[src/rtl/byte_stream_packer.sv]
// byte_stream_packer: packs a serialized 8-bit byte stream into 32-bit words, lane 0 holding the first byte.
// Latency: the word's completing byte at cycle N gives o_word_valid at N+1; output FIFO of DEPTH words.
// Backpressure: i_word_ready stalls the FIFO; a push into a full FIFO drops the word and sets sticky o_overflow.
// Optional: define PACKER_CHECKSUM_EN to build the 16-bit running byte sum; otherwise o_checksum is tied to zero.
module byte_stream_packer #(
  parameter int DEPTH = 4
) (
  input  logic        CLK,
  input  logic        RESET,
  input  logic        i_start,
  input  logic [15:0] i_byte_len,
  input  logic [7:0]  i_byte,
  input  logic        i_byte_valid,
  output logic [31:0] o_word,
  output logic [3:0]  o_byte_en,
  output logic        o_last,
  output logic        o_word_valid,
  input  logic        i_word_ready,
  output logic        o_busy,
  output logic        o_done,
  output logic        o_overflow,
  output logic [15:0] o_byte_cnt,
  output logic [15:0] o_checksum
);

  localparam int AW = $clog2(DEPTH);

  typedef enum logic [1:0] {S_IDLE, S_ACTIVE, S_DRAIN, S_DONE} state_t;

  state_t      r_state;
  state_t      w_state_nxt;

  logic [15:0] r_len;
  logic [15:0] r_cnt;
  logic [31:0] r_asm;
  logic        r_ovf;

  logic [31:0] r_fifo_word [DEPTH];
  logic [3:0]  r_fifo_en   [DEPTH];
  logic        r_fifo_last [DEPTH];
  logic [AW:0] r_wptr;
  logic [AW:0] r_rptr;

  logic        w_empty;
  logic        w_full;
  logic [AW:0] w_count;
  logic        w_pop;
  logic        w_take;
  logic [1:0]  w_lane;
  logic        w_is_last;
  logic        w_push;
  logic        w_write;
  logic        w_drop;
  logic        w_drain_done;
  logic [31:0] w_asm_nxt;
  logic [3:0]  w_en;

  // FIFO status; the extra pointer bit separates full from empty
  assign w_empty = (r_wptr == r_rptr);
  assign w_full  = (r_wptr[AW] != r_rptr[AW]) && (r_wptr[AW-1:0] == r_rptr[AW-1:0]);
  assign w_count = r_wptr - r_rptr;
  assign w_pop   = !w_empty && i_word_ready;

  // A byte is only taken in ACTIVE; a byte coincident with i_start belongs to neither transfer
  assign w_take    = (r_state == S_ACTIVE) && i_byte_valid && !i_start;
  assign w_lane    = r_cnt[1:0];
  assign w_is_last = ((r_cnt + 16'd1) == r_len);
  assign w_push    = w_take && ((w_lane == 2'd3) || w_is_last);
  // A simultaneous pop frees a slot, so full alone is not a drop
  assign w_drop    = w_push && w_full && !w_pop;
  assign w_write   = w_push && !w_drop;
  // Only pops happen in DRAIN, so the FIFO empties after popping its single remaining entry
  assign w_drain_done = w_empty || ((w_count == {{AW{1'b0}}, 1'b1}) && w_pop);

  // Merge the incoming byte into its lane; higher lanes are still zero from the last clear
  always_comb begin
    w_asm_nxt = r_asm;
    w_asm_nxt[8*w_lane +: 8] = i_byte;
  end

  // Byte enables cover every lane written up to and including the current one
  always_comb begin
    w_en = 4'b0000;
    case (w_lane)
      2'd0:    w_en = 4'b0001;
      2'd1:    w_en = 4'b0011;
      2'd2:    w_en = 4'b0111;
      default: w_en = 4'b1111;
    endcase
  end

  // State register
  always_ff @(posedge CLK) begin
    if (RESET) r_state <= S_IDLE;
    else       r_state <= w_state_nxt;
  end

  // Next-state and status outputs; i_start overrides every state
  always_comb begin
    w_state_nxt = r_state;
    o_busy      = 1'b0;
    o_done      = 1'b0;
    case (r_state)
      S_ACTIVE: begin
        o_busy = 1'b1;
        if (w_push && w_is_last) w_state_nxt = S_DRAIN;
      end
      S_DRAIN: begin
        o_busy = 1'b1;
        if (w_drain_done) w_state_nxt = S_DONE;
      end
      S_DONE: begin
        o_done      = 1'b1;
        w_state_nxt = S_IDLE;
      end
      default: w_state_nxt = r_state;
    endcase
    if (i_start) w_state_nxt = (i_byte_len == 16'd0) ? S_DONE : S_ACTIVE;
  end

  // Counters, assembly register, FIFO pointers and sticky overflow
  always_ff @(posedge CLK) begin
    if (RESET || i_start) begin
      r_len  <= RESET ? 16'd0 : i_byte_len;
      r_cnt  <= 16'd0;
      r_asm  <= 32'd0;
      r_ovf  <= 1'b0;
      r_wptr <= '0;
      r_rptr <= '0;
    end else begin
      if (w_take) begin
        r_cnt <= r_cnt + 16'd1;
        r_asm <= w_push ? 32'd0 : w_asm_nxt;
      end
      if (w_pop)   r_rptr <= r_rptr + 1'b1;
      if (w_write) r_wptr <= r_wptr + 1'b1;
      if (w_drop)  r_ovf  <= 1'b1;
    end
  end

  // FIFO storage; contents need no reset because the pointers gate visibility
  always_ff @(posedge CLK) begin
    if (!RESET && !i_start && w_write) begin
      r_fifo_word[r_wptr[AW-1:0]] <= w_asm_nxt;
      r_fifo_en[r_wptr[AW-1:0]]   <= w_en;
      r_fifo_last[r_wptr[AW-1:0]] <= w_is_last;
    end
  end

  // Head entry is shown only while valid, so outputs read zero when the FIFO is empty
  assign o_word_valid = !w_empty;
  assign o_word       = w_empty ? 32'd0 : r_fifo_word[r_rptr[AW-1:0]];
  assign o_byte_en    = w_empty ? 4'd0  : r_fifo_en[r_rptr[AW-1:0]];
  assign o_last       = w_empty ? 1'b0  : r_fifo_last[r_rptr[AW-1:0]];
  assign o_overflow   = r_ovf;
  assign o_byte_cnt   = r_cnt;

`ifdef PACKER_CHECKSUM_EN
  logic [15:0] r_csum;

  // Running sum of every byte taken in ACTIVE, dropped words included
  always_ff @(posedge CLK) begin
    if (RESET || i_start) r_csum <= 16'd0;
    else if (w_take)      r_csum <= r_csum + {8'h00, i_byte};
  end

  assign o_checksum = r_csum;
`else
  assign o_checksum = 16'h0000;
`endif

endmodule

[config.mk]
export PLATFORM = ihp-sg13g2
export DESIGN_NAME = byte_stream_packer
export DESIGN_NICKNAME = d
export VERILOG_FILES = /design/src/rtl/byte_stream_packer.sv
export SDC_FILE = /design/constraint.sdc
export NUM_CORES = 1
export LEC_CHECK = 0
export BUFFER_PORTS_ARGS = -buffer_cell sg13g2_buf_2
export CAP_MARGIN = 30
export CELL_PAD_IN_SITES_DETAIL_PLACEMENT = 0
export CELL_PAD_IN_SITES_GLOBAL_PLACEMENT = 1
export CORE_MARGIN = 25
export CORE_UTILIZATION = 30
export DETAILED_ROUTE_END_ITERATION = 12
export GPL_ROUTABILITY_DRIVEN = 1
export PLACE_DENSITY_LB_ADDON = 0.1
export SLEW_MARGIN = 0
export SYNTH_ARGS = -nofsm -noshare
export SYNTH_HDL_FRONTEND = slang
export SYNTH_SLANG_ARGS = --single-unit
[constraint.sdc]
create_clock -name CLK -period 1.85 [get_ports CLK]
set_clock_uncertainty 0.2 [all_clocks]
set_input_delay 0.37 -clock CLK [delete_from_list [all_inputs] [get_ports CLK]]
set_output_delay 0.37 -clock CLK [all_outputs]
set_load 0.1 [all_outputs]
==> impl.org, run 1 <==
** Worst setup path
- The most critical setup path has its endpoint at r_fifo_word[1][6]$_DFFE_PP_.
- The critical path contains buffers and inverters numbering 4 combined.
- The setup check on the worst reg-to-reg path leaves a slack of -0.35 ns.
- The critical path in this run is classified as reg -> reg.
- Worst reg2reg path endpoint :: r_fifo_word[1][6]$_DFFE_PP_
- Cell breakdown of the critical path :: and4_1 > nand4_1 > or3_1 > a221oi_1 > nand4_1 > o21ai_1 > buf_2 > nand4_1 > buf_2 > buf_16 > buf_16 > mux2_1
- Maximum single-stage delay on the critical path :: around 0.19 ns
- In this run the critical register-to-register path is launched from o_byte_cnt[11]$_SDFFE_PP0P_.
- The number of cells on the worst reg-to-reg path is 12.
- STA classifies the critical path startpoint as a flip-flop.
- For this design, the slowest cell found on the critical path is dfrbpq_2.
- Crit path launch :: o_byte_cnt[11]$_SDFFE_PP0P_
- Path length in cells of the critical path :: 12
- Arrival time reported for the critical path endpoint :: 2.18 ns
- The worst setup path is captured at a flip-flop.
- Grouping stages by cell kind, the critical path spends the most delay in simple AND/OR/NAND/NOR gates.
- Required time of the critical path :: around 1.8 ns
- Most frequent cell on the critical path :: nand4_1
- Of all nets on the critical path, the largest fanout is 6.

** Drt
- In the final routing, the length of wire on Metal2 measures approximately 21000 um.
- The detail route stage leaves a number of antenna-violating nets equal to 0.
- In this run the top signal layer used is Metal4.
- Dividing the detail-routed via count by the number of cells gives about 5.4.
- Summed over all layers, the routed wires come to 40870 um.
- Routed wire length per instance :: between 20 and 30 um
- Final routed DRC violation total :: 0
- The routed layout has ~7400 vias.
- Summed over all nets, wire length on Metal4 after detailed routing comes to between 300 and 400 um.
- The first detailed-routing pass ran for 4 iterations.
- Metal3 wire length :: between 15000 and 20000 um
- For this block, the initial DRC count from the detailed router was 280.

** Timing
- Setup repair after global routing missed its margin :: true
- Relative max-transition margin :: just under 90%
- Min Hold Slack :: roughly 0.038 ns
- Final count of negative-setup-slack endpoints :: approximately 220
- Ratio of final minimum period to clock period :: 118.9%
- Transition at the pin with the smallest max-transition slack :: 0.3078 ns
- The final count of pins violating max slew was 0.
- The hold violation count in the final report was 0.
- Upper clock frequency limit :: roughly 450 MHz
- Number of max-fanout violations in the final report :: 0
- After routing, the total negative slack on setup checks comes to -52.16 ns.
- Subtracting the final worst setup slack from the clock period gives 2.200 ns.
- Once routing completed, OpenROAD measured the worst setup slack at -0.3498 ns.

** Pwr
- Worst IR Drop VDD :: approximately 6 mV
- Of the total power, the share spent switching nets is 15.63%.
- Power consumption :: roughly 11 mW
- In this run the static leakage power is around 2600 nW.
- Power Density :: about 380 nW/um2
- For this design the total switching power over the nets is approximately 1.7 mW.
- Part of the power in registers :: between 60% and 70%
- Combinational cell fraction of total power :: under 10%
- Cell internal power was estimated by the tool at 9.028 mW.
- The clock network burns a little over a third of the power.

** Synth
- Total of warnings raised by yosys :: 1
- Area fraction in compound gates after synthesis :: 1.920%
- Each instance of the synthesized netlist takes up on average approximately 22 um2.
- Simple logic cell fraction of the synthesized area :: 12.86%
- Largest family of logic cells by synthesized area :: multiplexers
- Multiplexer fraction of the synthesized cell area :: between 20% and 30%
- Cell variety after synth :: 33
- Area share of xor/xnor cells in the synthesized design :: ~2.3%
- Sequential area share after synthesis :: about 54%
- Synthesis handed over a netlist of 916 instances.
- Post-synth design cell area :: about 20000 um2
- Primary flip-flop cell chosen by synthesis mapping :: dfrbpq_1
- Synth Register Bits :: 219

** Job
- Number of max-capacitance violations reported :: 0

** GRT
- Total gr overflow :: 0
- Largest net degree at the start of global routing :: 9
- Via count of the first global-routing pass :: roughly 8400
- GRT Resource Usage Total :: between 5 and 6%
- Global-route wire length before repair :: roughly 61000 um
- The number of antenna violations at the first check in global routing came to 0.

** Cells and area
- Compared with the post-synthesis result, the final layout area differs by 41.65%.
- The sequential cells in the finished layout cover a total of between 10000 and 15000 um2.
- Share of post-route cells with drive strength above 1 :: 22.88%
- In the final layout, the multi-input gates occupy around 8300 um2.
- Antenna diode count :: 0
- End-of-flow core utilization :: ~43%
- In the final design database the tool counted around 1400 nets.
- Final standard cell area without fillers :: approximately 28000 um2
- After the flow finishes, the layout carries non-filler instances totaling about 1400.
- The filler cells instantiated in the layout total around 3800.

** Outcome
- The final reports fail on negative setup slack.
- Result of the run :: finished, violations left

** Floorplanning
- Core area :: approximately 65000 um2
- Number of primary I/O pins :: ~100
- Vertical die dimension :: between 300 and 400 um
- DIE WIDTH :: around 310 um
- For this configuration, the core starts out at a cell density of a little over 30%.
- The floorplan has 67 rows.
- Tap Cells :: 0
- Die outline area :: about 95000 um2

** Place
- Detailed placement finished with a half-perimeter wire length of between 30000 and 40000 um.
- Counting tap cells, the placed design contains a total of around 1300 instances.
- GP Congestion :: between 0.4 and 0.5
- During placement, the flow inserted port buffers numbering 85.
- After detailed placement, the total cell area comes to 24890 um2.
- Prior to clock tree synthesis, the placed netlist has a worst setup slack of -0.3790 ns.

** Clock network
- The clock passes through at most 3 buffers.
- Clock latency reported for the late side of the worst-skew pair :: around 0.30 ns
- Total number of clock tree sinks :: about 220
- Number of H-tree levels :: 2
- The cell sitting at the root of the clock tree is a buf_8.
- After clock tree synthesis, the clock-pin slew on the worst setup and hold paths is roughly 0.030 ns.
- TritonCTS built the clock tree.
- CTS buffer count :: 33

** Hold path
- Worst hold path type :: in -> reg
==> worst min-delay path: cells and delay by family <==
family,cells,cell delay (ns)
compound gates,1,0.05
simple gates,1,0.03
buf+inv,1,0.06
==> cell families (layout without fill, tap and decap cells) <==
logic type | count (synthesis) | in the layout
compound gates | 40 | 40
xor+xnor | 31 | 31
buf+inv | 109 | 350
flops | 219 | 219
mux | 217 | 217
other cells | 2 | 235
simple gates | 298 | 298
==> power by group through the flow <==
stage,combinational (mW),clock [mW],sequential [mW]
final,0.368,3.87,6.47
after global routing,0.409,4.12,6.47
after CTS,0.363,3.94,6.47
after detailed placement,0.343,0,6.52
after global placement,0.343,0,6.52
after floorplan,0.256,0,6.52
==> worst min path at each step <==
stage                                 startpoint                      to  slack (ns)  cells past startpoint
after detailed placement  r_asm[31]$_SDFFE_PP0P_  r_asm[31]$_SDFFE_PP0P_        0.07                      2
after global placement    r_asm[30]$_SDFFE_PP0P_  r_asm[30]$_SDFFE_PP0P_        0.07                      2
after CTS                          i_byte_len[7]  r_len[7]$_SDFFCE_PP0P_       0.002                      3
after floorplan           r_asm[24]$_SDFFE_PP0P_  r_asm[24]$_SDFFE_PP0P_        0.06                      2
final                              i_byte_len[2]  r_len[2]$_SDFFCE_PP0P_        0.04                      3
after global routing               i_byte_len[7]  r_len[7]$_SDFFCE_PP0P_       0.002                      3
==> cell usage in the layout, fill, tap and decap left out, drive strengths merged <==
| cell type | n |
|---|---|
| xor2 | 19 |
| mux2 | 181 |
| a221oi | 2 |
| nor2 | 96 |
| buf | 334 |
| a21oi | 23 |
| xnor2 | 12 |
| tiehi | 219 |
| nor3 | 34 |
| or3 | 3 |
| inv | 15 |
| nand3b | 3 |
| dfrbpq | 219 |
| dlygate4sd3 | 1 |
| nor2b | 8 |
| and3 | 1 |
| nand4 | 14 |
| a21o | 1 |
| o21ai | 11 |
| a22oi | 3 |
| mux4 | 36 |
| nand2b | 8 |
| or4 | 2 |
| or2 | 3 |
| tielo | 16 |
| nor4 | 10 |
| and4 | 4 |
| nand3 | 13 |
| nand2 | 56 |
| and2 | 43 |
==> flip-flops by register name, indices dropped and copies added, names as in the netlist, named ones only <==
register	cells
r_fifo_word	128
r_asm	32
o_byte_cnt	16
r_len	16
r_fifo_en	12
r_fifo_last	4
r_rptr	3
r_wptr	3
r_state	2
o_overflow	1
==> layer usage <==
| metal | up-vias | global-route usage (%) |
|---|---|---|
| Metal1 | 4091 | - |
| Metal2 | 3312 | 12.76 |
| Metal3 | 34 | 10.08 |
| Metal4 | 0 | 0 |
| Metal5 | - | 0 |
==> synth_stat cells, types with 3 or more instances <==
cell type	n	share of area, %
inv_1	15	0.41
and4_1	4	0.29
buf_1	64	2.3
a22oi_1	3	0.16
buf_2	5	0.23
dfrbpq_1	219	54
mux2_1	181	16
nor4_2	3	0.33
a21oi_1	23	1.0
nor3_1	34	1.5
xnor2_1	12	0.87
nor2_1	96	3.5
buf_4	5	0.36
nor2b_1	8	0.36
nand2_1	56	2.0
nor4_1	7	0.38
o21ai_1	11	0.50
or3_1	3	0.19
nand3_1	13	0.59
or2_1	3	0.14
and2_1	43	2.0
nand3b_1	3	0.19
mux4_1	36	6.9
buf_8	20	2.4
nand4_1	14	0.76
nand2b_1	8	0.36
xor2_1	19	1.4
==> final cells by class <==
| class | count | area share, % |
|---|---|---|
| Sequential cell | 219 | 38.13 |
| Multi-Input combinational cell | 586 | 29.57 |
| Timing Repair Buffer | 301 | 20.90 |
| Tie cell | 235 | 6.042 |
| Clock buffer | 34 | 5.077 |
| Inverter | 15 | 0.2892 |
==> repair_timing <==
item | in CTS | in global routing
cloned | 0 | 0
setup buffers | 38 | 9
pin swaps | 12 | 10
endpoints found under the setup margin | 218 | 220
gates resized for setup | 112 | 48
endpoints found under the hold margin | 1 | 0
hold buffers | 1 | 0
(Power assumes the default switching activity.)
==> run 2: changes to the inputs <==
--- a/config.mk
+++ b/config.mk
@@ -13,7 +13,7 @@
 export CORE_UTILIZATION = 30
 export DETAILED_ROUTE_END_ITERATION = 12
 export GPL_ROUTABILITY_DRIVEN = 1
-export PLACE_DENSITY_LB_ADDON = 0.1
+export PLACE_DENSITY_LB_ADDON = 0.12
 export SLEW_MARGIN = 0
 export SYNTH_ARGS = -nofsm -noshare
 export SYNTH_HDL_FRONTEND = slang
==> run 2 against run 1 <==
Compared with the run above:
- largest power group unchanged
- largest cell class unchanged
- the flow still finishes with violations (negative setup slack)
- maximum frequency is 0.94% higher
- critical endpoint is now r_asm[15]$_SDFFE_PP0P_
- via count up 0.11%
- critical path depth up 2
- worst setup slack better by 0.020 ns
==> impl.org, run 2 (synthesized netlist as in run 1, its figures left out) <==
** Worst setup path
- Number of cells traversed by the worst register-to-register path :: 14
- Arrival time reported for the critical path endpoint :: roughly 2.2 ns
- Destination of the critical timing path :: r_asm[15]$_SDFFE_PP0P_
- Reg-to-reg startpoint :: o_byte_cnt[11]$_SDFFE_PP0P_
- The worst setup path is launched from a flip-flop.
- Crit path launch :: o_byte_cnt[11]$_SDFFE_PP0P_
- Critical setup path kind :: reg -> reg
- In this run the critical register-to-register path is captured at r_asm[15]$_SDFFE_PP0P_.
- Nature of the critical path endpoint :: flip-flop
- Required time of the critical path :: 1.83 ns
- Critical Path Fanout Max :: 8
- Setup slack, reg-to-reg :: -0.33 ns

** Pwr
- Dividing total power by cell area gives a power density of 387.2 nW/um2.
- Lkg Pwr :: about 2600 nW
- Worst IR Drop VDD :: around 27 mV
- Total power for the finished layout comes to 10.71 mW.

** Floorplanning
- Die outline area :: approximately 95000 um2
- Tap Cells :: 0
- In this run the core area contains 67 standard-cell rows.
- During I/O placement, the number of pins put on the boundary was slightly above 100.
- In this run the standard cell core region covers 65160 um2.
- Measured along the x axis, the die boundary spans 307.7 um.
- Starting utilization of the core area :: about 31%
- The die is between 300 and 400 um tall.

** Drt
- Via count normalized by instance count :: 5.403
- Number of routed nets with antenna violations :: 0
- Routed wire length per instance :: 29.20 um
- Number of iterations in the first detailed-routing pass :: 4
- Final routed DRC violation total :: 0
- Violation count after the first detailed-route iteration :: a little under 300
- Via count :: 7445
- Wire length reported by the detailed router :: ~40000 um

** GRT
- GRT Resource Usage Total :: ~5.6%
- The number of antenna violations at the first check in global routing was 0.
- Total gr overflow :: 0
- Via count of the first global-routing pass :: between 8000 and 9000
- Largest net degree at the start of global routing :: 9
- Global-route wire length before repair :: between 60000 and 70000 um

** Clock network
- CTS placed an instance of buf_8 at the clock tree root.
- CTS buffer count :: 33
- The clock passes through at most 3 buffers.
- At the later pin of the worst-skew pair, clock insertion delay measures just over 0.3 ns.
- TritonCTS built the clock tree.
- Clock-pin slew was measured on the worst setup and hold paths at 0.03 ns.
- Clock tree synthesis found a total of 219 sinks.
- Number of hold buffers added after cts :: 0
- In this run the number of H-tree levels came out at 2.

** Cells and area
- Share of post-route cells with drive strength above 1 :: approximately 22%
- The repair_antennas step left the layout with diodes totalling 0.
- Register area :: roughly 11000 um2
- Footprint of the multi-input gates :: between 8000 and 9000 um2
- Commonest cells after routing, fill and taps aside :: tiehi, dfrbpq_1, mux2_1, buf_1
- The area growth from synthesis to layout is 38.74%.
- The finished cells cover 27650 um2.
- Filler cell count :: slightly below 4000
- The library cell used most frequently in the layout, excluding fill and tap cells, is tiehi.
- At the end of the flow, the number of nets in the layout was 1408.
- Flip-flop count of the largest register after layout :: 128
- Measured on the finished design, the core utilization comes to 42.43%.

** Hold path
- Worst hold path type :: in -> reg

** Timing
- Number of max-fanout violations in the final report :: 0
- Pins Over Slew Limit :: 0
- Ratio of final minimum period to clock period :: 117.8%
- Setup repair after global routing could not meet its margin everywhere.
- Setup WS post-layout :: -0.3293 ns
- Minimum clock period after layout :: around 2.2 ns
- Headroom to the max-slew limit came out at between 80 and 90%.
- Based on the critical path, the design can be clocked at up to ~460 MHz.
- For the pin with the worst max-slew slack, the measured transition is ~0.49 ns.
- The hold violation count in the final report was 0.
- Setup violations remaining at the end of the flow were counted as between 150 and 200.
- Min Hold Slack :: 0.03817 ns

** Place
- Area after detailed placement :: between 20000 and 25000 um2
- Number of buffers inserted by port buffering :: between 80 and 90
- Detailed Place HPWL :: 30110 um
- Timing analysis after detailed placement gives a worst setup slack of -0.3219 ns.
- GP Congestion :: 0.4852

** Outcome
- The checks that failed: negative setup slack.
- Result of the run :: finished, violations left

** Job
- Number of max-capacitance violations reported :: 0
run 2: per-layer routing:
metal	wire length, um	track usage, %	vias to the layer above
Metal1	-	-	4074
Metal2	20860	12.73	3344
Metal3	19200	9.882	27
Metal4	168	0	0
Metal5	0	0	-
run 2: how the worst min path moves through the flow:
stage / startpoint / to / slack, ns / cells after the start
2_1_floorplan: r_asm[24]$_SDFFE_PP0P_ / r_asm[24]$_SDFFE_PP0P_ / 0.06 / 2
5_1_grt: i_byte_len[7] / r_len[7]$_SDFFCE_PP0P_ / 0.009 / 3
4_1_cts: i_byte_len[13] / r_len[13]$_SDFFCE_PP0P_ / 0.004 / 3
6_report: i_byte_len[2] / r_len[2]$_SDFFCE_PP0P_ / 0.04 / 3
3_3_place_gp: r_asm[30]$_SDFFE_PP0P_ / r_asm[30]$_SDFFE_PP0P_ / 0.07 / 2
3_5_place_dp: r_asm[30]$_SDFFE_PP0P_ / r_asm[30]$_SDFFE_PP0P_ / 0.08 / 2
run 2: power by group:
| group | internal [mW] | switching (mW) | total, mW |
|---|---|---|---|
| Sequential | 6.45 | 0.0148 | 6.47 |
| Combinational | 0.117 | 0.256 | 0.373 |
| Clock | 2.46 | 1.40 | 3.86 |
run 2: area by class of cell:
| class | instances | share of cell area, % |
|---|---|---|
| flip-flops and latches | 219 | 38.95 |
| multi-input cells | 586 | 30.22 |
| repair buffers | 289 | 19.19 |
| tie cells | 235 | 6.168 |
| clock buffers | 34 | 5.184 |
| inverters | 15 | 0.2953 |
run 2: worst max-delay path, stage by stage, from the launching register on:
cell	delay, ns
dfrbpq_2	0.19
and4_1	0.18
nand4_1	0.09
buf_2	0.10
or3_1	0.14
a221oi_1	0.14
nand4_1	0.18
o21ai_1	0.13
buf_2	0.13
buf_1	0.10
buf_8	0.08
a21o_2	0.15
buf_16	0.11
buf_16	0.08
nor3_2	0.03
run 2: timing repair:
action / CTS / global route
pin swaps: 7 / 6
setup endpoints to repair: 218 / 218
gates resized for setup: 98 / 25
setup buffers: 30 / 10
run 2: per-stage QoR:
| step | setup TNS [ns] | cells |
|---|---|---|
| 6_report | -52.11 | 1378 |
| 5_1_grt | -83.05 | 1378 |
| 4_1_cts | -55.11 | 1373 |
| 3_5_place_dp | -51.05 | 1309 |
| 3_3_place_gp | -57.58 | 1309 |
| 2_1_floorplan | -55.31 | 1149 |
